<file path="src/rtl/ball_motion_if.sv">
// Ball motion stage bus: control strobes, speed and paddle inputs, position/status outputs.
interface ball_motion_if;
    logic       move_tick;
    logic       launch;
    logic       bounce_x;
    logic       bounce_y;
    logic [3:0] b_sx;
    logic [3:0] b_sy;
    logic [9:0] p_x;
    logic [5:0] p_radius;
    logic [9:0] b_x;
    logic [9:0] b_y;
    logic       bd;
    logic       dir_x;
    logic       dir_y;
    logic       paddle_hit;
    logic       ball_lost;

    modport slave (
        input  move_tick, launch, bounce_x, bounce_y, b_sx, b_sy, p_x, p_radius,
        output b_x, b_y, bd, dir_x, dir_y, paddle_hit, ball_lost
    );

    modport master (
        output move_tick, launch, bounce_x, bounce_y, b_sx, b_sy, p_x, p_radius,
        input  b_x, b_y, bd, dir_x, dir_y, paddle_hit, ball_lost
    );
endinterface

</file>
<file path="src/rtl/ball_motion.sv">
// Ball position integrator (10.2 fixed point) with wall/ceiling/paddle/brick reflection
// and the serve / move / lost life cycle.
module ball_motion #(
    parameter int unsigned X_MIN     = 8,
    parameter int unsigned X_MAX     = 631,
    parameter int unsigned Y_MIN     = 8,
    parameter int unsigned PADDLE_Y  = 440,
    parameter int unsigned Y_MAX     = 479,
    parameter int unsigned BALL_R    = 4,
    parameter int unsigned LOST_HOLD = 60
) (
    input  logic          clock,
    input  logic          reset,
    ball_motion_if.slave  bus
);
    localparam int unsigned PW = 12;
    localparam int unsigned CW = (LOST_HOLD > 1) ? $clog2(LOST_HOLD) : 1;

    localparam logic [PW-1:0]    SERVE_Y  = PW'((PADDLE_Y - BALL_R) << 2);
    localparam logic [PW-1:0]    CENTRE_X = PW'(320 << 2);
    localparam logic [PW-1:0]    XMIN_Q   = PW'(X_MIN << 2);
    localparam logic [PW-1:0]    XMAX_Q   = PW'(X_MAX << 2);
    localparam logic [PW-1:0]    YMIN_Q   = PW'(Y_MIN << 2);
    localparam logic signed [12:0] XMIN_S  = 13'(X_MIN << 2);
    localparam logic signed [12:0] XMAX_S  = 13'(X_MAX << 2);
    localparam logic signed [12:0] YMIN_S  = 13'(Y_MIN << 2);
    localparam logic signed [12:0] YMAX_S  = 13'(Y_MAX << 2);
    localparam logic signed [12:0] SERVE_S = 13'((PADDLE_Y - BALL_R) << 2);

    typedef enum logic [1:0] {S_IDLE, S_MOVE, S_LOST} state_e;

    state_e          state_q, state_d;
    logic [PW-1:0]   px_q, px_d, py_q, py_d;
    logic            dir_x_q, dir_x_d, dir_y_q, dir_y_d;
    logic            bd_q, bd_d, hit_q, hit_d, lost_q, lost_d;
    logic [CW-1:0]   cnt_q, cnt_d;

    logic signed [12:0] nx, ny;
    logic [PW-1:0]      px_new;
    logic [9:0]         bx_next;
    logic [10:0]        lo_sum, hi_sum;
    logic               overlap;

    always_ff @(posedge clock) begin
        if (reset) begin
            state_q <= S_IDLE;
            px_q    <= CENTRE_X;
            py_q    <= SERVE_Y;
            dir_x_q <= 1'b1;
            dir_y_q <= 1'b0;
            bd_q    <= 1'b0;
            hit_q   <= 1'b0;
            lost_q  <= 1'b0;
            cnt_q   <= '0;
        end else begin
            state_q <= state_d;
            px_q    <= px_d;
            py_q    <= py_d;
            dir_x_q <= dir_x_d;
            dir_y_q <= dir_y_d;
            bd_q    <= bd_d;
            hit_q   <= hit_d;
            lost_q  <= lost_d;
            cnt_q   <= cnt_d;
        end
    end

    // Candidate position, horizontal response and paddle overlap on the updated x.
    always_comb begin
        nx = dir_x_q ? (13'(px_q) + 13'(bus.b_sx)) : (13'(px_q) - 13'(bus.b_sx));
        ny = dir_y_q ? (13'(py_q) + 13'(bus.b_sy)) : (13'(py_q) - 13'(bus.b_sy));
        if (nx < XMIN_S) begin
            px_new = XMIN_Q;
        end else if (nx > XMAX_S) begin
            px_new = XMAX_Q;
        end else begin
            px_new = nx[PW-1:0];
        end
        bx_next = px_new[PW-1:2];
        lo_sum  = 11'(bx_next) + 11'(bus.p_radius);
        hi_sum  = 11'(bus.p_x) + 11'(bus.p_radius);
        overlap = (lo_sum >= 11'(bus.p_x)) && (11'(bx_next) <= hi_sum);
    end

    always_comb begin
        state_d = state_q;
        px_d    = px_q;
        py_d    = py_q;
        dir_x_d = dir_x_q;
        dir_y_d = dir_y_q;
        hit_d   = 1'b0;
        lost_d  = 1'b0;
        cnt_d   = cnt_q;

        case (state_q)
            S_IDLE: begin
                px_d = {bus.p_x, 2'b00};
                py_d = SERVE_Y;
                if (bus.launch) begin
                    state_d = S_MOVE;
                    dir_x_d = 1'b1;
                    dir_y_d = 1'b0;
                end
            end
            S_MOVE: begin
                if (bus.move_tick) begin
                    if (nx < XMIN_S) begin
                        dir_x_d = 1'b1;
                    end else if (nx > XMAX_S) begin
                        dir_x_d = 1'b0;
                    end else if (bus.bounce_x) begin
                        dir_x_d = ~dir_x_q;
                    end
                    px_d = px_new;

                    if (ny < YMIN_S) begin
                        py_d    = YMIN_Q;
                        dir_y_d = 1'b1;
                    end else if (dir_y_q && (ny >= SERVE_S) && (py_q < SERVE_Y) && overlap) begin
                        py_d    = SERVE_Y;
                        dir_y_d = 1'b0;
                        hit_d   = 1'b1;
                    end else if (ny > YMAX_S) begin
                        // Ball is frozen where it left the playfield.
                        state_d = S_LOST;
                        lost_d  = 1'b1;
                        cnt_d   = '0;
                        px_d    = px_q;
                    end else begin
                        py_d = ny[PW-1:0];
                        if (bus.bounce_y) begin
                            dir_y_d = ~dir_y_q;
                        end
                    end
                end else begin
                    if (bus.bounce_x) dir_x_d = ~dir_x_q;
                    if (bus.bounce_y) dir_y_d = ~dir_y_q;
                end
            end
            S_LOST: begin
                if (bus.move_tick) begin
                    if (cnt_q == CW'(LOST_HOLD - 1)) begin
                        state_d = S_IDLE;
                        cnt_d   = '0;
                    end else begin
                        cnt_d = cnt_q + CW'(1);
                    end
                end
            end
            default: state_d = S_IDLE;
        endcase

        bd_d = (state_d == S_MOVE);
    end

    assign bus.b_x        = px_q[PW-1:2];
    assign bus.b_y        = py_q[PW-1:2];
    assign bus.bd         = bd_q;
    assign bus.dir_x      = dir_x_q;
    assign bus.dir_y      = dir_y_q;
    assign bus.paddle_hit = hit_q;
    assign bus.ball_lost  = lost_q;
endmodule
</file>
<file path="src/flat_wrapper.sv">
// flat-port wrapper written by rule: the top's interface ports become plain ports
module ball_motion_flat 
#(
    parameter int unsigned X_MIN     = 8,
    parameter int unsigned X_MAX     = 631,
    parameter int unsigned Y_MIN     = 8,
    parameter int unsigned PADDLE_Y  = 440,
    parameter int unsigned Y_MAX     = 479,
    parameter int unsigned BALL_R    = 4,
    parameter int unsigned LOST_HOLD = 60
)
  (clock, reset, bus_move_tick, bus_launch, bus_bounce_x, bus_bounce_y, bus_b_sx, bus_b_sy, bus_p_x, bus_p_radius, bus_b_x, bus_b_y, bus_bd, bus_dir_x, bus_dir_y, bus_paddle_hit, bus_ball_lost);
  ball_motion_if bus_i ();
  input  logic clock;
  input  logic reset;
  input wire logic [$bits(bus_i.move_tick)-1:0] bus_move_tick;
  input wire logic [$bits(bus_i.launch)-1:0] bus_launch;
  input wire logic [$bits(bus_i.bounce_x)-1:0] bus_bounce_x;
  input wire logic [$bits(bus_i.bounce_y)-1:0] bus_bounce_y;
  input wire logic [$bits(bus_i.b_sx)-1:0] bus_b_sx;
  input wire logic [$bits(bus_i.b_sy)-1:0] bus_b_sy;
  input wire logic [$bits(bus_i.p_x)-1:0] bus_p_x;
  input wire logic [$bits(bus_i.p_radius)-1:0] bus_p_radius;
  output wire logic [$bits(bus_i.b_x)-1:0] bus_b_x;
  output wire logic [$bits(bus_i.b_y)-1:0] bus_b_y;
  output wire logic [$bits(bus_i.bd)-1:0] bus_bd;
  output wire logic [$bits(bus_i.dir_x)-1:0] bus_dir_x;
  output wire logic [$bits(bus_i.dir_y)-1:0] bus_dir_y;
  output wire logic [$bits(bus_i.paddle_hit)-1:0] bus_paddle_hit;
  output wire logic [$bits(bus_i.ball_lost)-1:0] bus_ball_lost;
  assign bus_i.move_tick = bus_move_tick;
  assign bus_i.launch = bus_launch;
  assign bus_i.bounce_x = bus_bounce_x;
  assign bus_i.bounce_y = bus_bounce_y;
  assign bus_i.b_sx = bus_b_sx;
  assign bus_i.b_sy = bus_b_sy;
  assign bus_i.p_x = bus_p_x;
  assign bus_i.p_radius = bus_p_radius;
  assign bus_b_x = bus_i.b_x;
  assign bus_b_y = bus_i.b_y;
  assign bus_bd = bus_i.bd;
  assign bus_dir_x = bus_i.dir_x;
  assign bus_dir_y = bus_i.dir_y;
  assign bus_paddle_hit = bus_i.paddle_hit;
  assign bus_ball_lost = bus_i.ball_lost;
  ball_motion #(.X_MIN(X_MIN), .X_MAX(X_MAX), .Y_MIN(Y_MIN), .PADDLE_Y(PADDLE_Y), .Y_MAX(Y_MAX), .BALL_R(BALL_R), .LOST_HOLD(LOST_HOLD)) u_core (.clock(clock), .reset(reset), .bus(bus_i));
endmodule
</file>
<file path="config.mk">
export PLATFORM = ihp-sg13g2
export DESIGN_NAME = ball_motion_flat
export DESIGN_NICKNAME = d
export VERILOG_FILES = /design/src/rtl/ball_motion_if.sv /design/src/rtl/ball_motion.sv /design/src/flat_wrapper.sv
export SDC_FILE = /design/constraint.sdc
export NUM_CORES = 1
export LEC_CHECK = 0
export BUFFER_PORTS_ARGS = -buffer_cell sg13g2_buf_2
export CAP_MARGIN = 20
export CORE_MARGIN = 22
export CORE_UTILIZATION = 43
export DETAILED_ROUTE_END_ITERATION = 7
export PLACE_DENSITY = 0.68
export SLEW_MARGIN = 15
export SYNTH_ARGS = -nofsm -noshare
export SYNTH_HDL_FRONTEND = slang
export SYNTH_SLANG_ARGS = --single-unit
</file>
<file path="constraint.sdc">
create_clock -name clock -period 7.3 [get_ports clock]
set_input_delay 0.73 -clock clock [delete_from_list [all_inputs] [get_ports clock]]
set_output_delay 0.73 -clock clock [all_outputs]
set_load 0.01 [all_outputs]
</file>
[Word level (Yosys, flattened, before mapping)]
Index checks and enable logic that the tools add are counted.
Word-level totals
  flip-flop bits (word level): 37
  input bits: 30
  output and inout port bits: 25
  word-level logic and storage cells: 97
Cells by class
  $add $sub $neg: 7
  order comparisons: 8
  equality and inequality tests: 12
  mux-type cells: 44
  bitwise operators: 4
  reductions and logical operators: 13
Operators by type and width (number)
  $mux W12: 10
  $pmux W12 S2: 2
  $mux W6: 6
  $add A12 B4 Y13: 2
  $lt A13 B7 Y1 const B: 2
  $mux W13: 2
  $sub A12 B4 Y13: 2
  $add A10 B6 Y11: 2
  $mux W2: 7
  $ge A13 B12 Y1 const B: 1
  $gt A13 B12 Y1 const B: 1
  $gt A13 B13 Y1 const B: 1
  $mux W1: 13
  $lt A12 B11 Y1 const B: 1
  $pmux W6 S2: 1
  $ge A11 B10 Y1: 1
  $le A10 B11 Y1: 1
  $ne A2 B2 Y1 const B: 5
  $add A6 B1 Y6 const B: 1
  $eq A6 B6 Y1 const B: 1
  $pmux W2 S3: 1
  $reduce_and A3 Y1: 2
  $reduce_and A6 Y1: 1
  $ne A5 B3 Y1 const B: 1
  12 further kinds: 21

[Logic depth before layout (Yosys ltp)]
  word-level depth: 14
  gate-level depth with buffers: 31
  gate-level depth less buffers: 22

[Least setup slack after synthesis]
OpenSTA, ideal clock, no wires.
  kind: in2reg
  start point: input port bus_b_sx[0]
  end point: register u_core.dir_y_q (netlist: u_core.bus.dir_y)
  setup time: 0.125 ns
  data arrival time: 3.997 ns
  data required time: 7.175 ns
  setup slack: 3.178 ns
  stages: 28
  path buffers: 6
  cells stage by stage: buf_16 -> nor2_2 -> or3_1 -> buf_4 -> a221oi_1 -> or4_1 -> buf_8 -> o21ai_1 -> buf_4 -> mux2_1 -> a221oi_1 -> or4_1 -> buf_8 -> nand2_2 -> a21oi_2 -> xnor2_1 -> xnor2_1 -> a221oi_1 -> nor4_2 -> o21ai_1 -> nor4_1 -> nor4_1 -> a21oi_1 -> a22oi_1 -> or4_1 -> buf_8 -> o21ai_1 -> a21oi_1
Between the ends
  longest elaborated chain between the ends: 13
  elaborated cells on any way between the ends: 18
  those cells by class: 3 x add/sub; 4 x order compare; 1 x eq/ne; 7 x mux; 3 x reduce/logical
RTL lines
  start, declared: RTL line flat_wrapper.sv:20  | input wire logic [$bits(bus_i.b_sx)-1:0] bus_b_sx;
  $sub A12 B4 Y13 or $add A12 B4 Y13 (tied branches): RTL line ball_motion.sv:70  | nx = dir_x_q ? (13'(px_q) + 13'(bus.b_sx)) : (13'(px_q) - 13'(bus.b_sx));
  $mux W13 (*): RTL line ball_motion.sv:70
  $gt A13 B13 Y1: RTL line ball_motion.sv:74  | end else if (nx > XMAX_S) begin
  $mux W12: RTL line ball_motion.sv:74
  $mux W12 (*): RTL line ball_motion.sv:72  | if (nx < XMIN_S) begin
  $add A10 B6 Y11: RTL line ball_motion.sv:80  | lo_sum = 11'(bx_next) + 11'(bus.p_radius);
  $ge A11 B10 Y1: RTL line ball_motion.sv:82  | overlap = (lo_sum >= 11'(bus.p_x)) && (11'(bx_next) <= hi_sum);
  $logic_and A1 B1 Y1 (*): RTL line ball_motion.sv:82
  $logic_and A1 B1 Y1 (*): RTL line ball_motion.sv:119  | end else if (dir_y_q && (ny >= SERVE_S) && (py_q < SERVE_Y) && overlap) begin
  $mux W1: RTL line ball_motion.sv:119
  $mux W1: RTL line ball_motion.sv:116  | if (ny < YMIN_S) begin
  $mux W1: RTL line ball_motion.sv:106  | if (bus.move_tick) begin
  $pmux W1 S2: RTL line ball_motion.sv:95  | case (state_q)
  end signal, assigned: RTL line ball_motion.sv:60  | dir_y_q <= dir_y_d;
  end, declared: RTL line ball_motion.sv:34  | logic dir_x_q, dir_x_d, dir_y_q, dir_y_d;
Every way passes the cells marked *; elsewhere a longest branch is shown, timed or not.
A chain may end at the register's enable or synchronous reset.

[Worst setup path in the final report]
  start point: input port bus_b_sx[1]
  end point: register u_core.py_q[0]
Between the ends
  longest elaborated chain between the ends: 13
  elaborated cells on any way between the ends: 18
  those cells by class: 3 x add/sub; 4 x order compare; 1 x eq/ne; 7 x mux; 3 x reduce/logical
RTL lines
  $sub A12 B4 Y13 or $add A12 B4 Y13 (tied branches): RTL line ball_motion.sv:70
  $mux W13 (*): RTL line ball_motion.sv:70
  $gt A13 B13 Y1: RTL line ball_motion.sv:74
  $mux W12: RTL line ball_motion.sv:74
  $mux W12 (*): RTL line ball_motion.sv:72
  $add A10 B6 Y11: RTL line ball_motion.sv:80
  $ge A11 B10 Y1: RTL line ball_motion.sv:82
  $logic_and A1 B1 Y1 (*): RTL line ball_motion.sv:82
  $logic_and A1 B1 Y1 (*): RTL line ball_motion.sv:119
  $mux W12: RTL line ball_motion.sv:119
  $mux W12: RTL line ball_motion.sv:116
  $mux W12: RTL line ball_motion.sv:106
  $pmux W12 S2: RTL line ball_motion.sv:95
  end signal, assigned: RTL line ball_motion.sv:58  | py_q <= py_d;
  end, declared: RTL line ball_motion.sv:33  | logic [PW-1:0] px_q, px_d, py_q, py_d;
Every way passes the cells marked *; elsewhere a longest branch is shown, timed or not. The select of a mux whose other input is x is not followed.

==> out/results.ini <==
[synthesis]
syn_area_mm2 = 0.00938
synthSimpleGateAreaFrac_pct = 35.7
yosysWarnings = 1
avgSynthCellArea_um2 = 11.2
synth_comb_area_leader = simple AND/OR/NAND/NOR gates
ys_ff_latch = 36
ys.flop_type = dfrbpq_1
ys_seq_area_share_pct = 18.8
netlist_top_cells_area = dfrbpq_1, o21ai_1, a21oi_1
synth_compound_area_share_pct = 23.1
synth_cells = 834
synth_cell_types = 36
yosysTopAreaCell = dfrbpq_1
post-synth-top-area-fraction_pct = 18.8
synthMuxAreaShare_pct = 1.74
yosys.area_share.xor_xnor_pct = 8.83

[timing]
setup_viol_count_final = 0
setup_tns_ns = 0
finalHoldViolCount = 0
drv_slew = 0
relSlewSlack_pct = 82.5
fin_ws_ns = 2.35
fin_crit_ns = 4.95
fin_crit_sh_pct = 67.8
worstMarginPinSlew_ns = 0.439
rsz0062_at_grt = no
drv_fanout = 0
finalClockSkew_ns = 0.00282
clock.fmax_mhz = 202

[placed_design]
dp_hpwl_um = 15900
io_buffers = 54
pre_cts_ws_ns = 2.25
globalplace.congestion = 0.501

[worst_hold_path]
min_path_type = flop to flop
holdPathStages = 2
min_to = u_core.cnt_q[1]
hold_path_startpoint = u_core.cnt_q[1]

[setup_path]
rr_worst_depth = 24
r2r-end = u_core.py_q[0]
critPathKind = primary input to flop
crit_arrival_ns = 5.00
crit_path_end_kind = flop
cp.required_ns = 7.35
startpoint_type = primary input
crit_path_max_fanout = 8
r2r_start = u_core.bus.dir_x
r2r_slack_ns = 2.80

[drt]
detail-route-antenna-nets = 0
via_count = 5428
drc = 0
firstDrtPassIters = 5
drtIter0Drc = 341
viasPerCell = 6.20
drt-total-wl_um = 19400
routedWlPerCell_um = 22.2

[cells_and_area]
fin_nets = 903
drive_above_1_share_pct = 8.57
multiInputGateArea_mm2 = 0.00650
final_cell_mix = nor2_1, o21ai_1, nand2_1
fillCellCount = 1395
fin_util_pct = 46.1
final_common_cell = nor2_1
antenna_cells = 0
ff_latch_area_mm2 = 0.00176
synthToLayoutAreaGrowth_pct = 4.03

[die]
nWellTaps = 0
core_area_mm2 = 0.0212
die_h_um = 192
rows = 38
io-pin-count = 55
dieWidth_um = 192
dieArea_mm2 = 0.0367
initial_core_util_pct = 44.3

[power]
powerDensity_mw_per_mm2 = 74.9
ir_worst_vdd_mv = 2.12
power.leakage_nw = 736

[global_route]
overflow = 0
grt_pass1_vias = 5338
gr-usage-all-layers_pct = 7.12
antenna_found_initial = 0
grt_pass1_wl_um = 31400
grt_max_degree = 9

[clock_tree]
clockBufferDepth = 2
h-tree-depth = 3
numCtsBuffers = 9
clkSinkCount = 36
cts-resized-gates = 0
cts_tree = built
postCtsSetupBuffers = 0
ctsHoldBuffers = 0
cts-root-buf = buf_8
clkLatencyLatePin_ns = 0.17
path_clk_slew_ns = 0.03

[run]
maxCapViolCount = 0

[status]
status = complete, no violations

## metrics by stage
| step | total power, mW | instances | hold slack (ns) | instance area, um2 |
|---|---|---|---|---|
| 2_1_floorplan | 0.525 | 869 | 0.282 | 9630 |
| 3_3_place_gp | 0.575 | 862 | 0.300 | 9520 |
| 3_5_place_dp | 0.578 | 862 | 0.303 | 9520 |
| 4_1_cts | 0.731 | 875 | 0.311 | 9750 |
| 5_1_grt | 0.777 | 875 | 0.319 | 9750 |
| 6_report | 0.731 | 875 | 0.315 | 9750 |
## flip-flops by register name, indices dropped and copies added (netlist names)
register / flops
u_core.bus.dir_x: 1
u_core.state_q: 2
u_core.bus.paddle_hit: 1
u_core.bus.ball_lost: 1
u_core.px_q: 12
u_core.cnt_q: 6
u_core.py_q: 12
u_core.bus.dir_y: 1
## critical path, cell delays in order
cell,delay [ns]
buf_2,0.06
buf_1,0.13
or3_1,0.17
a221oi_1,0.36
nand2b_1,0.23
nand2_1,0.07
o21ai_1,0.30
mux2_1,0.23
a221oi_1,0.30
a21o_1,0.17
o21ai_1,0.17
buf_1,0.17
a21oi_2,0.14
xnor2_1,0.13
xnor2_1,0.12
a221oi_1,0.07
nor4_2,0.23
o21ai_1,0.19
nor4_1,0.20
nor4_1,0.09
a21oi_1,0.08
a22oi_1,0.08
or4_1,0.24
buf_1,0.17
nand4_1,0.09
nand3_1,0.07
## synthesized netlist by cell type (all sizes together) (7+ instances only)
library cell and number:
nand3 40, a22oi 18, and3 12, a21o 24
mux2 9, buf 96, nand2b 20, inv 45
and2 21, nor2b 12, nor4 18, nand2 81
nor2 90, dfrbpq 36, xnor2 43, a221oi 12
xor2 14, o21ai 81, nand4 20, or4 7
a21oi 82, or2 15, nor3 26
## how the worst max path moves through the flow
| stage | to | start | slack (ns) | depth (start not counted) |
|---|---|---|---|---|
| finish | u_core.py_q[0] | bus_b_sx[1] | 2.35 | 26 |
| CTS | u_core.py_q[2] | bus_b_sx[1] | 2.43 | 26 |
| global placement | u_core.py_q[0] | bus_b_sx[1] | 2.32 | 26 |
| detailed placement | u_core.py_q[2] | bus_b_sx[1] | 2.25 | 26 |
| global route | u_core.py_q[1] | bus_b_sx[1] | 1.99 | 26 |
| floorplan | u_core.bus.dir_y | bus_b_sx[0] | 3.18 | 28 |
## metal layers
layer   up-vias  GRT usage (%)  wire length [um]
Metal1     2910              -                 -
Metal4        4              0               465
Metal5        -              0                19
Metal3      106           11.8              9120
Metal2     2408           17.2              9840
## kinds of logic (layout without fill, tap and decap cells)
group	Yosys count	count (layout)
DFF	36	36
muxes	9	9
buffers and inverters	141	147
xor gates and xnor gates	57	57
and+or+nand+nor	373	373
other	1	36
AOI/OAI and AO/OA	217	217
## cell type report
type	count	share of cell area (%)
clock buffers	9	2.18
clock inverters	4	0.223
inverters	45	2.51
multi-input cells	656	66.7
flip-flops and latches	36	18.1
tie cells	36	2.68
repair buffers	89	7.63
## power breakdown
group          total, mW  switching (mW)  internal [mW]
logic              0.298           0.180          0.117
clock network      0.151          0.0587         0.0921
registers          0.281         0.00760          0.274
total              0.731           0.247          0.483
Power figures use the tool's default switching activity.
